## src/rtl/div_controller_datapath.sv

```systemverilog
// ---------------------------------------------------------------------------
// div_controller_datapath
//
// Sequential 8-bit unsigned divider using repeated subtraction. A control FSM
// steers a small datapath: A holds the dividend and becomes the remainder, B
// holds the divisor, and Q counts successful subtractions. Dividend and
// divisor arrive one after the other on the shared data_in bus, on the two
// cycles that follow the start request.
//
// Optional feature macro: DIV_ERR_FLAG_EN
//   When it is defined, the div_err port and its flag register exist.
//   Without it, divide-by-zero still ends with quotient 8'hFF and
//   remainder = dividend. There is simply no flag output.
//
// Ports:
//   clk        in   1  clock; all state changes on the rising edge
//   rst        in   1  synchronous active-high reset (wins over everything)
//   start      in   1  request, sampled in IDLE and DONE only
//   data_in    in   8  dividend (LOAD_A cycle), divisor (LOAD_B cycle)
//   done       out  1  high while the FSM is in DONE
//   quotient   out  8  Q register (valid while done = 1)
//   remainder  out  8  A register (valid while done = 1)
//   div_err    out  1  divide-by-zero flag (DIV_ERR_FLAG_EN builds only)
// ---------------------------------------------------------------------------
module div_controller_datapath (
   input  logic       clk,
   input  logic       rst,
   input  logic       start,
   input  logic [7:0] data_in,
   output logic       done,
   output logic [7:0] quotient,
   output logic [7:0] remainder
`ifdef DIV_ERR_FLAG_EN
   ,
   output logic       div_err
`endif
);

   typedef enum logic [2:0] {
      IDLE   = 3'd0,
      LOAD_A = 3'd1,
      LOAD_B = 3'd2,
      SUB    = 3'd3,
      DONE   = 3'd4
   } state_t;

   state_t     state_reg;
   state_t     state_next;

   logic [7:0] a_reg;
   logic [7:0] b_reg;
   logic [7:0] q_reg;

   // Datapath controls decoded by the FSM.
   logic       load_a;
   logic       load_b;
   logic       sub_en;
   logic       div_zero;

   // ------------------------------------------------------------------
   // State register
   // ------------------------------------------------------------------
   always_ff @(posedge clk) begin
      if (rst) begin
         state_reg <= IDLE;
      end else begin
         state_reg <= state_next;
      end
   end

   // ------------------------------------------------------------------
   // Next-state and control decode
   // ------------------------------------------------------------------
   always_comb begin
      state_next = state_reg;
      load_a     = 1'b0;
      load_b     = 1'b0;
      sub_en     = 1'b0;
      div_zero   = 1'b0;
      case (state_reg)
         IDLE: begin
            if (start) begin
               state_next = LOAD_A;
            end
         end
         LOAD_A: begin
            load_a     = 1'b1;
            state_next = LOAD_B;
         end
         LOAD_B: begin
            load_b     = 1'b1;
            state_next = SUB;
         end
         SUB: begin
            // The zero test must come first. Otherwise A >= 0 would hold
            // forever and the loop would never end.
            if (b_reg == 8'd0) begin
               div_zero   = 1'b1;
               state_next = DONE;
            end else if (a_reg >= b_reg) begin
               sub_en     = 1'b1;
            end else begin
               state_next = DONE;
            end
         end
         DONE: begin
            // Leaving DONE needs start to drop first. This prevents an
            // automatic restart while start is still held.
            if (!start) begin
               state_next = IDLE;
            end
         end
         default: begin
            state_next = IDLE;
         end
      endcase
   end

   // ------------------------------------------------------------------
   // Datapath registers
   // ------------------------------------------------------------------
   always_ff @(posedge clk) begin
      if (rst) begin
         a_reg <= 8'd0;
         b_reg <= 8'd0;
         q_reg <= 8'd0;
      end else begin
         if (load_a) begin
            a_reg <= data_in;
         end
         if (load_b) begin
            b_reg <= data_in;
            q_reg <= 8'd0;
         end
         if (sub_en) begin
            // The compare guarantees that A >= B, so this cannot underflow.
            a_reg <= a_reg - b_reg;
            q_reg <= q_reg + 8'd1;
         end
         if (div_zero) begin
            // Divide-by-zero result: an all-ones quotient. A keeps the dividend.
            q_reg <= 8'hFF;
         end
      end
   end

`ifdef DIV_ERR_FLAG_EN
   logic err_reg;

   always_ff @(posedge clk) begin
      if (rst) begin
         err_reg <= 1'b0;
      end else if (div_zero) begin
         err_reg <= 1'b1;
      end else if ((state_reg == DONE) && !start) begin
         err_reg <= 1'b0;
      end
   end

   assign div_err = err_reg;
`endif

   // done is decoded only from the state register. This gives a registered
   // output with no path from any input.
   assign done      = (state_reg == DONE);
   assign quotient  = q_reg;
   assign remainder = a_reg;

endmodule

```

## config.mk

```make
export PLATFORM = ihp-sg13g2
export DESIGN_NAME = div_controller_datapath
export DESIGN_NICKNAME = d
export VERILOG_FILES = /design/src/rtl/div_controller_datapath.sv
export SDC_FILE = /design/constraint.sdc
export NUM_CORES = 1
export LEC_CHECK = 0
export BUFFER_PORTS_ARGS = -buffer_cell sg13g2_buf_2
export CAP_MARGIN = 20
export CORE_MARGIN = 18
export CORE_UTILIZATION = 45
export DETAILED_ROUTE_END_ITERATION = 16
export GPL_ROUTABILITY_DRIVEN = 0
export PLACE_DENSITY = 0.65
export SLEW_MARGIN = 5
export SYNTH_ARGS = -nofsm -noshare
export SYNTH_HDL_FRONTEND = slang
export SYNTH_SLANG_ARGS = --single-unit
```

## constraint.sdc

```tcl
create_clock -name clk -period 1.9 [get_ports clk]
set_input_delay 0.19 -clock clk [delete_from_list [all_inputs] [get_ports clk]]
set_output_delay 0.19 -clock clk [all_outputs]
set_load 0.01 [all_outputs]
```

# Word level (Yosys, flattened, before mapping)
# Cells that the tools add are included.
# W data, S select, Z words.
[classes] add_sub_neg=2 magnitude_cmp=1 eq_ne=7 muxes=17 reduce_logical=5
[ops] operator="$mux W8" count=5
[ops] operator="$pmux W3 S5" count=1
[ops] operator="$mux W3" count=4
[ops] operator="$add A8 B1 Y8 const B" count=1
[ops] operator="$ge A8 B8 Y1" count=1
[ops] operator="$logic_not A8 Y1" count=1
[ops] operator="$sub A8 B8 Y8" count=1
[ops] operator="$mux W1" count=7
[ops] operator="$eq A3 B2 Y1 const B" count=2
[ops] operator="$ne A2 B2 Y1 const B" count=2
[ops] operator="$eq A3 B1 Y1 const B" count=1
[ops] operator="$eq A3 B3 Y1 const B" count=1
[ops] operator="$logic_not A3 Y1" count=1
[ops] operator="$ne A3 B3 Y1 const B" count=1
[ops] operator="$reduce_and A3 Y1" count=1
[ops] operator="$reduce_bool A3 Y1" count=1
[ops] operator="$reduce_bool A2 Y1" count=1
[totals] reg_bits=27 in_bits=11 out_inout_bits=17 elab_cells=36

# Logic depth before layout (Yosys ltp)
# Gate-level depths: netlist of run 1.
[logic_depth] depth_word=6 ltp_mapped=8 ltp_nobuf=7

# Least setup slack after synthesis of run 1
# Ideal clock, no wire load.
[synth_timing] path_kind="reg2reg" from="reg a_reg[1] (netlist: remainder[1])" to="reg a_reg[3] (netlist: remainder[3])" setup_ps=120 arrival_ps=1278 t_required_ps=1780 path_slack_ps=502 path_stages_with_launch=9 path_buffers=1 synth_period_minus_slack_ps=1398 cell_sequence="dfrbpq_1 -> nand2b_1 -> a221oi_1 -> o21ai_1 -> a21o_1 -> a21o_2 -> buf_8 -> or4_1 -> nand3_1"
[synth_between] elab_chain_len=5 elab_cells_between_ends=7 cone_classes="add/sub (1); order compare (1); mux (4); reduce/logical (1)"
[synth_lines] item="start: declaration" line="50" text="logic [7:0] a_reg;"
[synth_lines] item="start signal: assignment" line="129" text="a_reg <= data_in;"
[synth_lines] item="start signal: assignment" line="137" text="a_reg <= a_reg - b_reg;"
[synth_lines] item="$ge A8 B8 Y1" line="100" text="end else if (a_reg >= b_reg) begin"
[synth_lines] item="$mux W1" line="100"
[synth_lines] item="$mux W1" line="97" text="if (b_reg == 8'd0) begin"
[synth_lines] item="$mux W1" line="80" text="case (state_reg)"
[synth_lines] item="$mux W8 or $reduce_bool A2 Y1 (tied branches)"
# Several ways; a longest one is shown, not always the timed one.
# A chain may end at the register's enable or synchronous reset.

# Worst setup path in the final report of run 1
[layout_timing] from="reg b_reg[1]" to="reg a_reg[5] (netlist: remainder[5])"
[layout_between] elab_chain_len=5 elab_cells_between_ends=8 cone_classes="add/sub (1); order compare (1); mux (4); reduce/logical (2)"
[layout_lines] item="start: declaration" line="51" text="logic [7:0] b_reg;"
[layout_lines] item="start signal: assignment" line="132" text="b_reg <= data_in;"
[layout_lines] item="$ge A8 B8 Y1" line="100"
[layout_lines] item="$mux W1" line="100"
[layout_lines] item="$mux W1" line="97"
[layout_lines] item="$mux W1" line="80"
[layout_lines] item="$mux W8 or $reduce_bool A2 Y1 (tied branches)"
# Several ways; a longest one is shown, not always the timed one.

==> impl_metrics.env, run 1 <==
export IMPL_finClkSkew_ns=0.00754
export IMPL_area_growth_pct=14.8
export IMPL_die_h_um=124
export IMPL_detail_route_antenna_nets=0
export IMPL_grt_busiest_layer="Metal2"
export IMPL_drv_slew=0
export IMPL_ys_seq_elements=27
export IMPL_post_dp_hpwl_um=5390
export IMPL_min_period_ns=1.72
export IMPL_overflow=0
export IMPL_htreeDepth=2
export IMPL_synth_xor_area_share_pct=3.34
export IMPL_via_per_inst=6.03
export IMPL_ctsHoldBuffers=0
export IMPL_drc=0
export IMPL_reg2regPathDepth=8
export IMPL_cpMaxStageDelayCell="a221oi_1"
export IMPL_hold_viol=0
export IMPL_endpoint_kind="flip-flop"
export IMPL_status="finished clean"
export IMPL_nets=330
export IMPL_hold_class="in -> reg"
export IMPL_clkTransAtPathRegs_ns=0.05
export IMPL_crit_required_ns=1.98
export IMPL_rsz0062_at_grt="no"
export IMPL_use_metal2_pct=15.9
export IMPL_maxCapViolCount=0
export IMPL_grt_pass1_wl_um=11400
export IMPL_cp_max_fo=8
export IMPL_holdPathStages=2
export IMPL_min_period_over_period_pct=90.8
export IMPL_rows=23
export IMPL_postCtsSetupRepairBufs=0
export IMPL_power_total_mw=1.36
export IMPL_synth_cell_type_count=30
export IMPL_ir_worst_vdd_mv=3.44
export IMPL_max_stage_delay_ns=0.27
export IMPL_num_tap_cells=0
export IMPL_synth_comb_area_leader="simple AND/OR/NAND/NOR gates"
export IMPL_wl_per_cell_um=21.7
export IMPL_leakagePower_nw=234
export IMPL_vias=1919
export IMPL_cts_resized=0
export IMPL_synth_warnings=1
export IMPL_cellPowerDensity_nw_per_um2=341
export IMPL_netlist_area_um2=3470
export IMPL_yosys_area_share_simple_pct=35.0
export IMPL_antenna_found_initial=0
export IMPL_detailed_place_area_um2=3910
export IMPL_die_area_um2=15300
export IMPL_metal4_usage_pct=0
export IMPL_drv_fanout=0
export IMPL_first_pass_iters=4
export IMPL_ff2ff_setup_slack_ns=0.18
export IMPL_die_w_um=124
export IMPL_clock_sinks=27
export IMPL_synth_area_per_cell_um2=13.7
export IMPL_finalHoldWorstSlack_ns=0.140
export IMPL_worst_ep_arrival_time_ns=1.80
export IMPL_clock_root_buffer="buf_4"
export IMPL_setup_tns_ns=0
export IMPL_track_usage_pct=6.37
export IMPL_cts_tree="done"
export IMPL_fmax_mhz=580
export IMPL_grt_use_metal3_pct=10.3
export IMPL_synth_compound_area_share_pct=17.3
export IMPL_synth_area_mux_share_pct=0.523
export IMPL_drive_above_1_share_pct=11.0
export IMPL_cts_buffers=5
export IMPL_path_delay_family="compound AO/OA/AOI/OAI gates"
export IMPL_cts_max_path_buffers=2
export IMPL_grt_max_degree=9
export IMPL_startpoint_type="flip-flop"
export IMPL_crit_chain="nand2b_1 > a221oi_1 > o21ai_1 > a21o_1 > a21o_2 > buf_1 > or4_1 > nand4_1"
export IMPL_r2r_end="remainder[5]"
export IMPL_final_area_um2=3990
export IMPL_wl_um=6890
export IMPL_ys_seq_area_share_pct=38.1
export IMPL_worst_pin_slew_ns=0.343
export IMPL_holdPathEnd="state_reg[0]"
export IMPL_critPathKind="reg -> reg"
export IMPL_syn_inst=254
export IMPL_clk_latency_ns=0.20
export IMPL_start_util_pct=45.7
export IMPL_ys_flop_type="dfrbpq_1"
export IMPL_hp_start="rst"
export IMPL_post_route_util_pct=52.5
export IMPL_slew_headroom_pct=86.3
export IMPL_ios=28
export IMPL_numPortBuffers=27
export IMPL_crit_buf_inv=1
export IMPL_grt_pass1_vias=1980
export IMPL_rr_startpoint="b_reg[1]"
export IMPL_setup_viol=0
export IMPL_first_iter_violations=111
export IMPL_core_area_um2=7600
export IMPL_antenna_cells=0
cells by family after synthesis:
kind of cell	Yosys count
compound gates	57
xor+xnor	8
buf+inv	25
flops	27
mux	1
other cells	1
simple gates	135
layout by cell type (no fill, tap or decap), types with 9 or more instances in the layout:
cell | synthesis | final
nor3_1 | 14 | 14
o21ai_1 | 15 | 15
buf_2 | 1 | 27
nor2b_1 | 13 | 13
buf_1 | 8 | 16
dfrbpq_1 | 27 | 27
nor2_1 | 12 | 12
inv_1 | 14 | 15
nand3_1 | 19 | 19
a21oi_1 | 20 | 20
nand4_1 | 9 | 9
nand2_1 | 31 | 31
and2_1 | 9 | 9
tiehi | 1 | 27
nand2b_1 | 12 | 12
a221oi_1 | 9 | 9
report_power, final:
group          internal [mW]  total, mW  switching [mW]
Combinational          0.117      0.274           0.157
Clock                 0.0992      0.226           0.127
Sequential             0.823      0.859          0.0360
Total                   1.04       1.36           0.319
stage by stage:
stage	worst slack [ns]	instances
CTS	0.210	318
global route	0.0357	318
finish	0.175	318
global placement	0.292	312
detailed placement	0.235	312
floorplan	0.502	280
cell type report:
class	instances	area (µm²)
tie	27	196
inverter	14	76.2
clock inverter	1	5.44
timing repair buffer	43	361
multi-input combinational	201	1950
fill	479	3610
sequential	27	1320
clock buffer	5	72.6
synth_stat cells, types with 7 or more instances:
master,n,area share [%]
inv_1,14,2.2
and2_1,9,2.4
a21oi_1,20,5.2
nand4_1,9,2.8
buf_1,8,1.7
nand3_1,19,5.0
dfrbpq_1,27,38
nand2_1,31,6.5
a22oi_1,8,2.5
nor3_1,14,3.7
nor2_1,12,2.5
nand2b_1,12,3.1
o21ai_1,15,3.9
and3_1,8,2.9
a221oi_1,9,3.8
xnor2_1,7,2.9
nor2b_1,13,3.4
per-layer routing:
layer | wire, µm | up-vias | part of all wire (%)
Metal1 | - | 1023 | -
Metal2 | 3470 | 859 | 50
Metal3 | 3220 | 37 | 47
Metal4 | 210 | 0 | 3.0
Metal5 | 0 | - | 0
worst max path at each step:
stage,cells after the start,slack [ns],end,startpoint
finish,8,0.18,remainder[5],b_reg[1]
floorplan,8,0.50,remainder[3],remainder[1]
CTS,8,0.21,remainder[5],b_reg[1]
global placement,8,0.29,remainder[5],b_reg[1]
global route,8,0.04,remainder[5],b_reg[1]
detailed placement,8,0.23,remainder[5],b_reg[1]
worst reg2reg max path, stage delays in order (launching register included):
cell and delay [ns]:
dfrbpq_1 0.23, nand2b_1 0.11, a221oi_1 0.27, o21ai_1 0.18, a21o_1 0.19, a21o_2 0.20, buf_1 0.17, or4_1 0.21
nand4_1 0.04
No activity file was read; power rests on OpenSTA's default activity.
==> run 2, diff against run 1 <==
Settings changed: GPL_TIMING_DRIVEN set to 0.
==> impl_metrics.env, run 2 (synthesis gave the netlist of run 1 again) <==
export IMPL_first_iter_violations=88
export IMPL_worst_pin_slew_ns=0.334
export IMPL_post_route_util_pct=54.3
export IMPL_ios=28
export IMPL_cellPowerDensity_nw_per_um2=334
export IMPL_finClkSkew_ns=0.00505
export IMPL_rsz0062_at_grt="no"
export IMPL_regArea_um2=1320
export IMPL_vias=1999
export IMPL_wl_um=7590
export IMPL_layout_common_cells="nand2_1 (31), buf_2 (29), dfrbpq_1 (27), tiehi (27), buf_1 (26)"
export IMPL_drv_fanout=0
export IMPL_crit_required_ns=1.98
export IMPL_n_fill_cell=475
export IMPL_detailed_place_area_um2=3980
export IMPL_cts_tree="done"
export IMPL_final_area_um2=4120
export IMPL_antenna_cells=0
export IMPL_cts_buffers=5
export IMPL_status="finished clean"
export IMPL_start_util_pct=45.7
export IMPL_clk_latency_ns=0.20
export IMPL_antenna_found_initial=0
export IMPL_grt_pass1_wl_um=12200
export IMPL_drv_slew=0
export IMPL_multi_input_area_um2=1950
export IMPL_rows=23
export IMPL_die_w_um=124
export IMPL_metal4_usage_pct=0.123
export IMPL_setup_tns_ns=0
export IMPL_hold_viol=0
export IMPL_wl_per_cell_um=22.8
export IMPL_finalHoldWorstSlack_ns=0.165
export IMPL_via_per_inst=6.02
export IMPL_numPortBuffers=26
export IMPL_grt_pass1_vias=2030
export IMPL_grt_busiest_layer="Metal2"
export IMPL_cp_max_fo=8
export IMPL_startpoint_type="flip-flop"
export IMPL_ir_worst_vdd_mv=3.04
export IMPL_die_area_um2=15300
export IMPL_min_period_ns=1.76
export IMPL_min_period_over_period_pct=92.5
export IMPL_final_common_cell="nand2_1"
export IMPL_clock_root_buffer="buf_4"
export IMPL_post_dp_hpwl_um=5890
export IMPL_leakagePower_nw=227
export IMPL_slew_headroom_pct=86.7
export IMPL_track_usage_pct=6.90
export IMPL_worst_ep_arrival_time_ns=1.84
export IMPL_core_area_um2=7600
export IMPL_drive_above_1_share_pct=11.7
export IMPL_use_metal2_pct=16.6
export IMPL_setup_ws_ns=0.142
export IMPL_nets=344
export IMPL_maxCapViolCount=0
export IMPL_htreeDepth=2
export IMPL_hold_class="in -> reg"
export IMPL_first_pass_iters=4
export IMPL_setup_viol=0
export IMPL_area_growth_pct=18.8
export IMPL_die_h_um=124
export IMPL_grt_max_degree=9
export IMPL_dpl_worst_slack_ns=0.0818
export IMPL_critPathKind="reg -> reg"
export IMPL_endpoint_kind="flip-flop"
export IMPL_cts_max_path_buffers=2
export IMPL_grt_use_metal3_pct=11.5
export IMPL_detail_route_antenna_nets=0
export IMPL_num_tap_cells=0
export IMPL_fmax_mhz=569
export IMPL_drc=0
export IMPL_overflow=0
export IMPL_clock_sinks=27
export IMPL_clkTransAtPathRegs_ns=0.05
run 2: report_power, final:
| group | internal (mW) | total (mW) | switching, mW |
|---|---|---|---|
| sequential | 0.822 | 0.856 | 0.0336 |
| clock | 0.0993 | 0.232 | 0.132 |
| combinational | 0.124 | 0.289 | 0.165 |
| total | 1.05 | 1.38 | 0.331 |
run 2: repair_timing:
item,CTS,global route
setup buffers,0,8
resized for setup,0,1
hold buffers,0,0
endpoints found under the setup margin,0,14
run 2: cell type report:
type / instances / area share (%)
Clock buffer: 5 / 1.76
Clock inverter: 1 / 0.132
Sequential cell: 27 / 32.1
Tie cell: 27 / 4.75
Buffer: 11 / 2.77
Multi-Input combinational cell: 201 / 47.3
Inverter: 14 / 1.85
Timing Repair Buffer: 46 / 9.33
run 2: metal layers:
metal   routed length, µm  vias up  share of wire, %
Metal1                  -     1053                 -
Metal2               3830      910                51
Metal3               3580       36                47
Metal4                175        0               2.3
Metal5                  0        -                 0
run 2: metrics by stage:
stage / power, mW / cells
2_1_floorplan: 1.06 / 280
3_3_place_gp: 1.14 / 306
3_5_place_dp: 1.15 / 318
4_1_cts: 1.38 / 324
5_1_grt: 1.45 / 332
6_report: 1.38 / 332
run 2: critical path: stages, from the launching register on:
cell and delay, ns:
dfrbpq_1 0.24, nand2b_1 0.10, a221oi_1 0.15, buf_2 0.13, o21ai_1 0.13, a21o_1 0.20
a21oi_2 0.17, buf_8 0.13, buf_1 0.19, nand4_1 0.16, nand3_1 0.06
run 2: path summary, 6_finish.rpt:
| check | slack, ns | from | depth (start not counted) | end |
|---|---|---|---|---|
| max reg2reg | 0.14 | remainder[1] | 10 | remainder[3] |
| min reg2reg | 0.34 | b_reg[0] | 2 | b_reg[0] |
| max | 0.14 | remainder[1] | 10 | remainder[3] |
| min | 0.16 | data_in[0] | 3 | b_reg[0] |
==> run 3, diff against run 2 <==
Settings changed: CORE_UTILIZATION 45 to 58, PLACE_DENSITY 0.65 to 0.81.
==> impl_metrics.env, run 3 (synthesis gave the netlist of run 1 again) <==
export IMPL_grt_use_metal3_pct=13.5
export IMPL_finalHoldWorstSlack_ns=0.168
export IMPL_grt_pass1_wl_um=12000
export IMPL_slew_headroom_pct=87.2
export IMPL_worst_pin_slew_ns=0.322
export IMPL_critPathKind="reg -> reg"
export IMPL_drive_above_1_share_pct=11.9
export IMPL_n_fill_cell=314
export IMPL_via_per_inst=6.10
export IMPL_final_cells=329
export IMPL_clk_latency_ns=0.19
export IMPL_hold_class="in -> reg"
export IMPL_track_usage_pct=8.47
export IMPL_first_iter_violations=167
export IMPL_rows=20
export IMPL_setup_viol=0
export IMPL_cellPowerDensity_nw_per_um2=331
export IMPL_post_dp_hpwl_um=5830
export IMPL_endpoint_kind="flip-flop"
export IMPL_antenna_found_initial=0
export IMPL_use_metal2_pct=20.9
export IMPL_cp_max_fo=8
export IMPL_drv_slew=0
export IMPL_wl_um=7350
export IMPL_worst_ep_arrival_time_ns=1.78
export IMPL_fmax_mhz=578
export IMPL_clkTransAtPathRegs_ns=0.05
export IMPL_drc=0
export IMPL_cts_tree="done"
export IMPL_drv_fanout=0
export IMPL_grt_busiest_layer="Metal2"
export IMPL_setup_tns_ns=0
export IMPL_cts_max_path_buffers=2
export IMPL_final_common_cell="nand2_1"
export IMPL_start_util_pct=59.8
export IMPL_core_area_um2=5810
export IMPL_grt_max_degree=9
export IMPL_regArea_um2=1320
export IMPL_ctsHoldBuffers=0
export IMPL_clock_sinks=27
export IMPL_layout_common_cells="nand2_1 (31), buf_2 (29), dfrbpq_1 (27), tiehi (27), buf_1 (23)"
export IMPL_nets=341
export IMPL_power_total_mw=1.36
export IMPL_numPortBuffers=26
export IMPL_min_period_ns=1.73
export IMPL_overflow=0
export IMPL_place_inst=318
export IMPL_ir_worst_vdd_mv=2.90
export IMPL_multi_input_area_um2=1950
export IMPL_htreeDepth=2
export IMPL_grt_pass1_vias=2033
export IMPL_crit_required_ns=1.96
export IMPL_maxCapViolCount=0
export IMPL_rsz0062_at_grt="no"
export IMPL_ios=28
export IMPL_finClkSkew_ns=0.00469
export IMPL_clock_root_buffer="buf_4"
export IMPL_leakagePower_nw=121
export IMPL_die_w_um=113
export IMPL_min_period_over_period_pct=91.0
export IMPL_status="finished clean"
export IMPL_num_tap_cells=0
export IMPL_die_h_um=113
export IMPL_detail_route_antenna_nets=0
export IMPL_startpoint_type="flip-flop"
export IMPL_hold_viol=0
export IMPL_die_area_um2=12900
export IMPL_wl_per_cell_um=22.4
export IMPL_cts_buffers=5
export IMPL_first_pass_iters=4
export IMPL_antenna_cells=0
export IMPL_metal4_usage_pct=0.416
export IMPL_vias=2007
export IMPL_area_growth_pct=18.1
run 3: stage by stage:
step | cell area [µm²] | util (%) | worst slack [ns]
3_3_place_gp | 3900 | 67.1 | 0.350
3_5_place_dp | 3980 | 68.6 | 0.0949
2_1_floorplan | 3660 | - | 0.502
6_report | 4100 | 70.7 | 0.171
5_1_grt | 4100 | 70.7 | 0.0364
4_1_cts | 4060 | 70.0 | 0.0862
run 3: path summary, 6_finish.rpt:
kind,cells past startpoint,slack (ns),start,end
worst max register to register,10,0.17,b_reg[0],remainder[7]
worst min-delay path,3,0.17,data_in[6],b_reg[6]
worst max-delay path,10,0.17,b_reg[0],remainder[7]
worst min register to register,2,0.34,b_reg[0],b_reg[0]
run 3: critical path, cell delays in order (launching register included):
cell and delay (ns):
dfrbpq_1 0.21, nor2b_2 0.16, a221oi_1 0.09, buf_2 0.11, o21ai_1 0.18, a21o_1 0.21, a21o_2 0.15, buf_2 0.09
buf_1 0.19, a21oi_1 0.07, nor3_1 0.12
run 3: where the power goes:
group          switching, mW  total, mW  internal [mW]
logic                  0.164      0.287          0.123
registers             0.0334      0.857          0.823
clock network          0.116      0.215         0.0989
total                  0.313       1.36           1.05
run 3: cell type report:
class                      count  share of cell area (%)
multi-input combinational    201                    47.6
clock inverter                 1                   0.133
tie                           27                    4.78
sequential                    27                    32.2
inverter                      14                    1.86
buffer                        11                    2.79
timing repair buffer          43                    8.85
clock buffer                   5                    1.77
run 3: per-layer routing:
metal   share of wire [%]  vias up  routed length (µm)
Metal4                7.8        0                 572
Metal1                  -     1049                   -
Metal5                  0        -                   0
Metal3                 45       96                3300
Metal2                 47      862                3480
run 3: timing repair:
item | in CTS | in global routing
setup endpoints to repair | 0 | 8
setup buffers | 0 | 5
gates resized for setup | 0 | 1
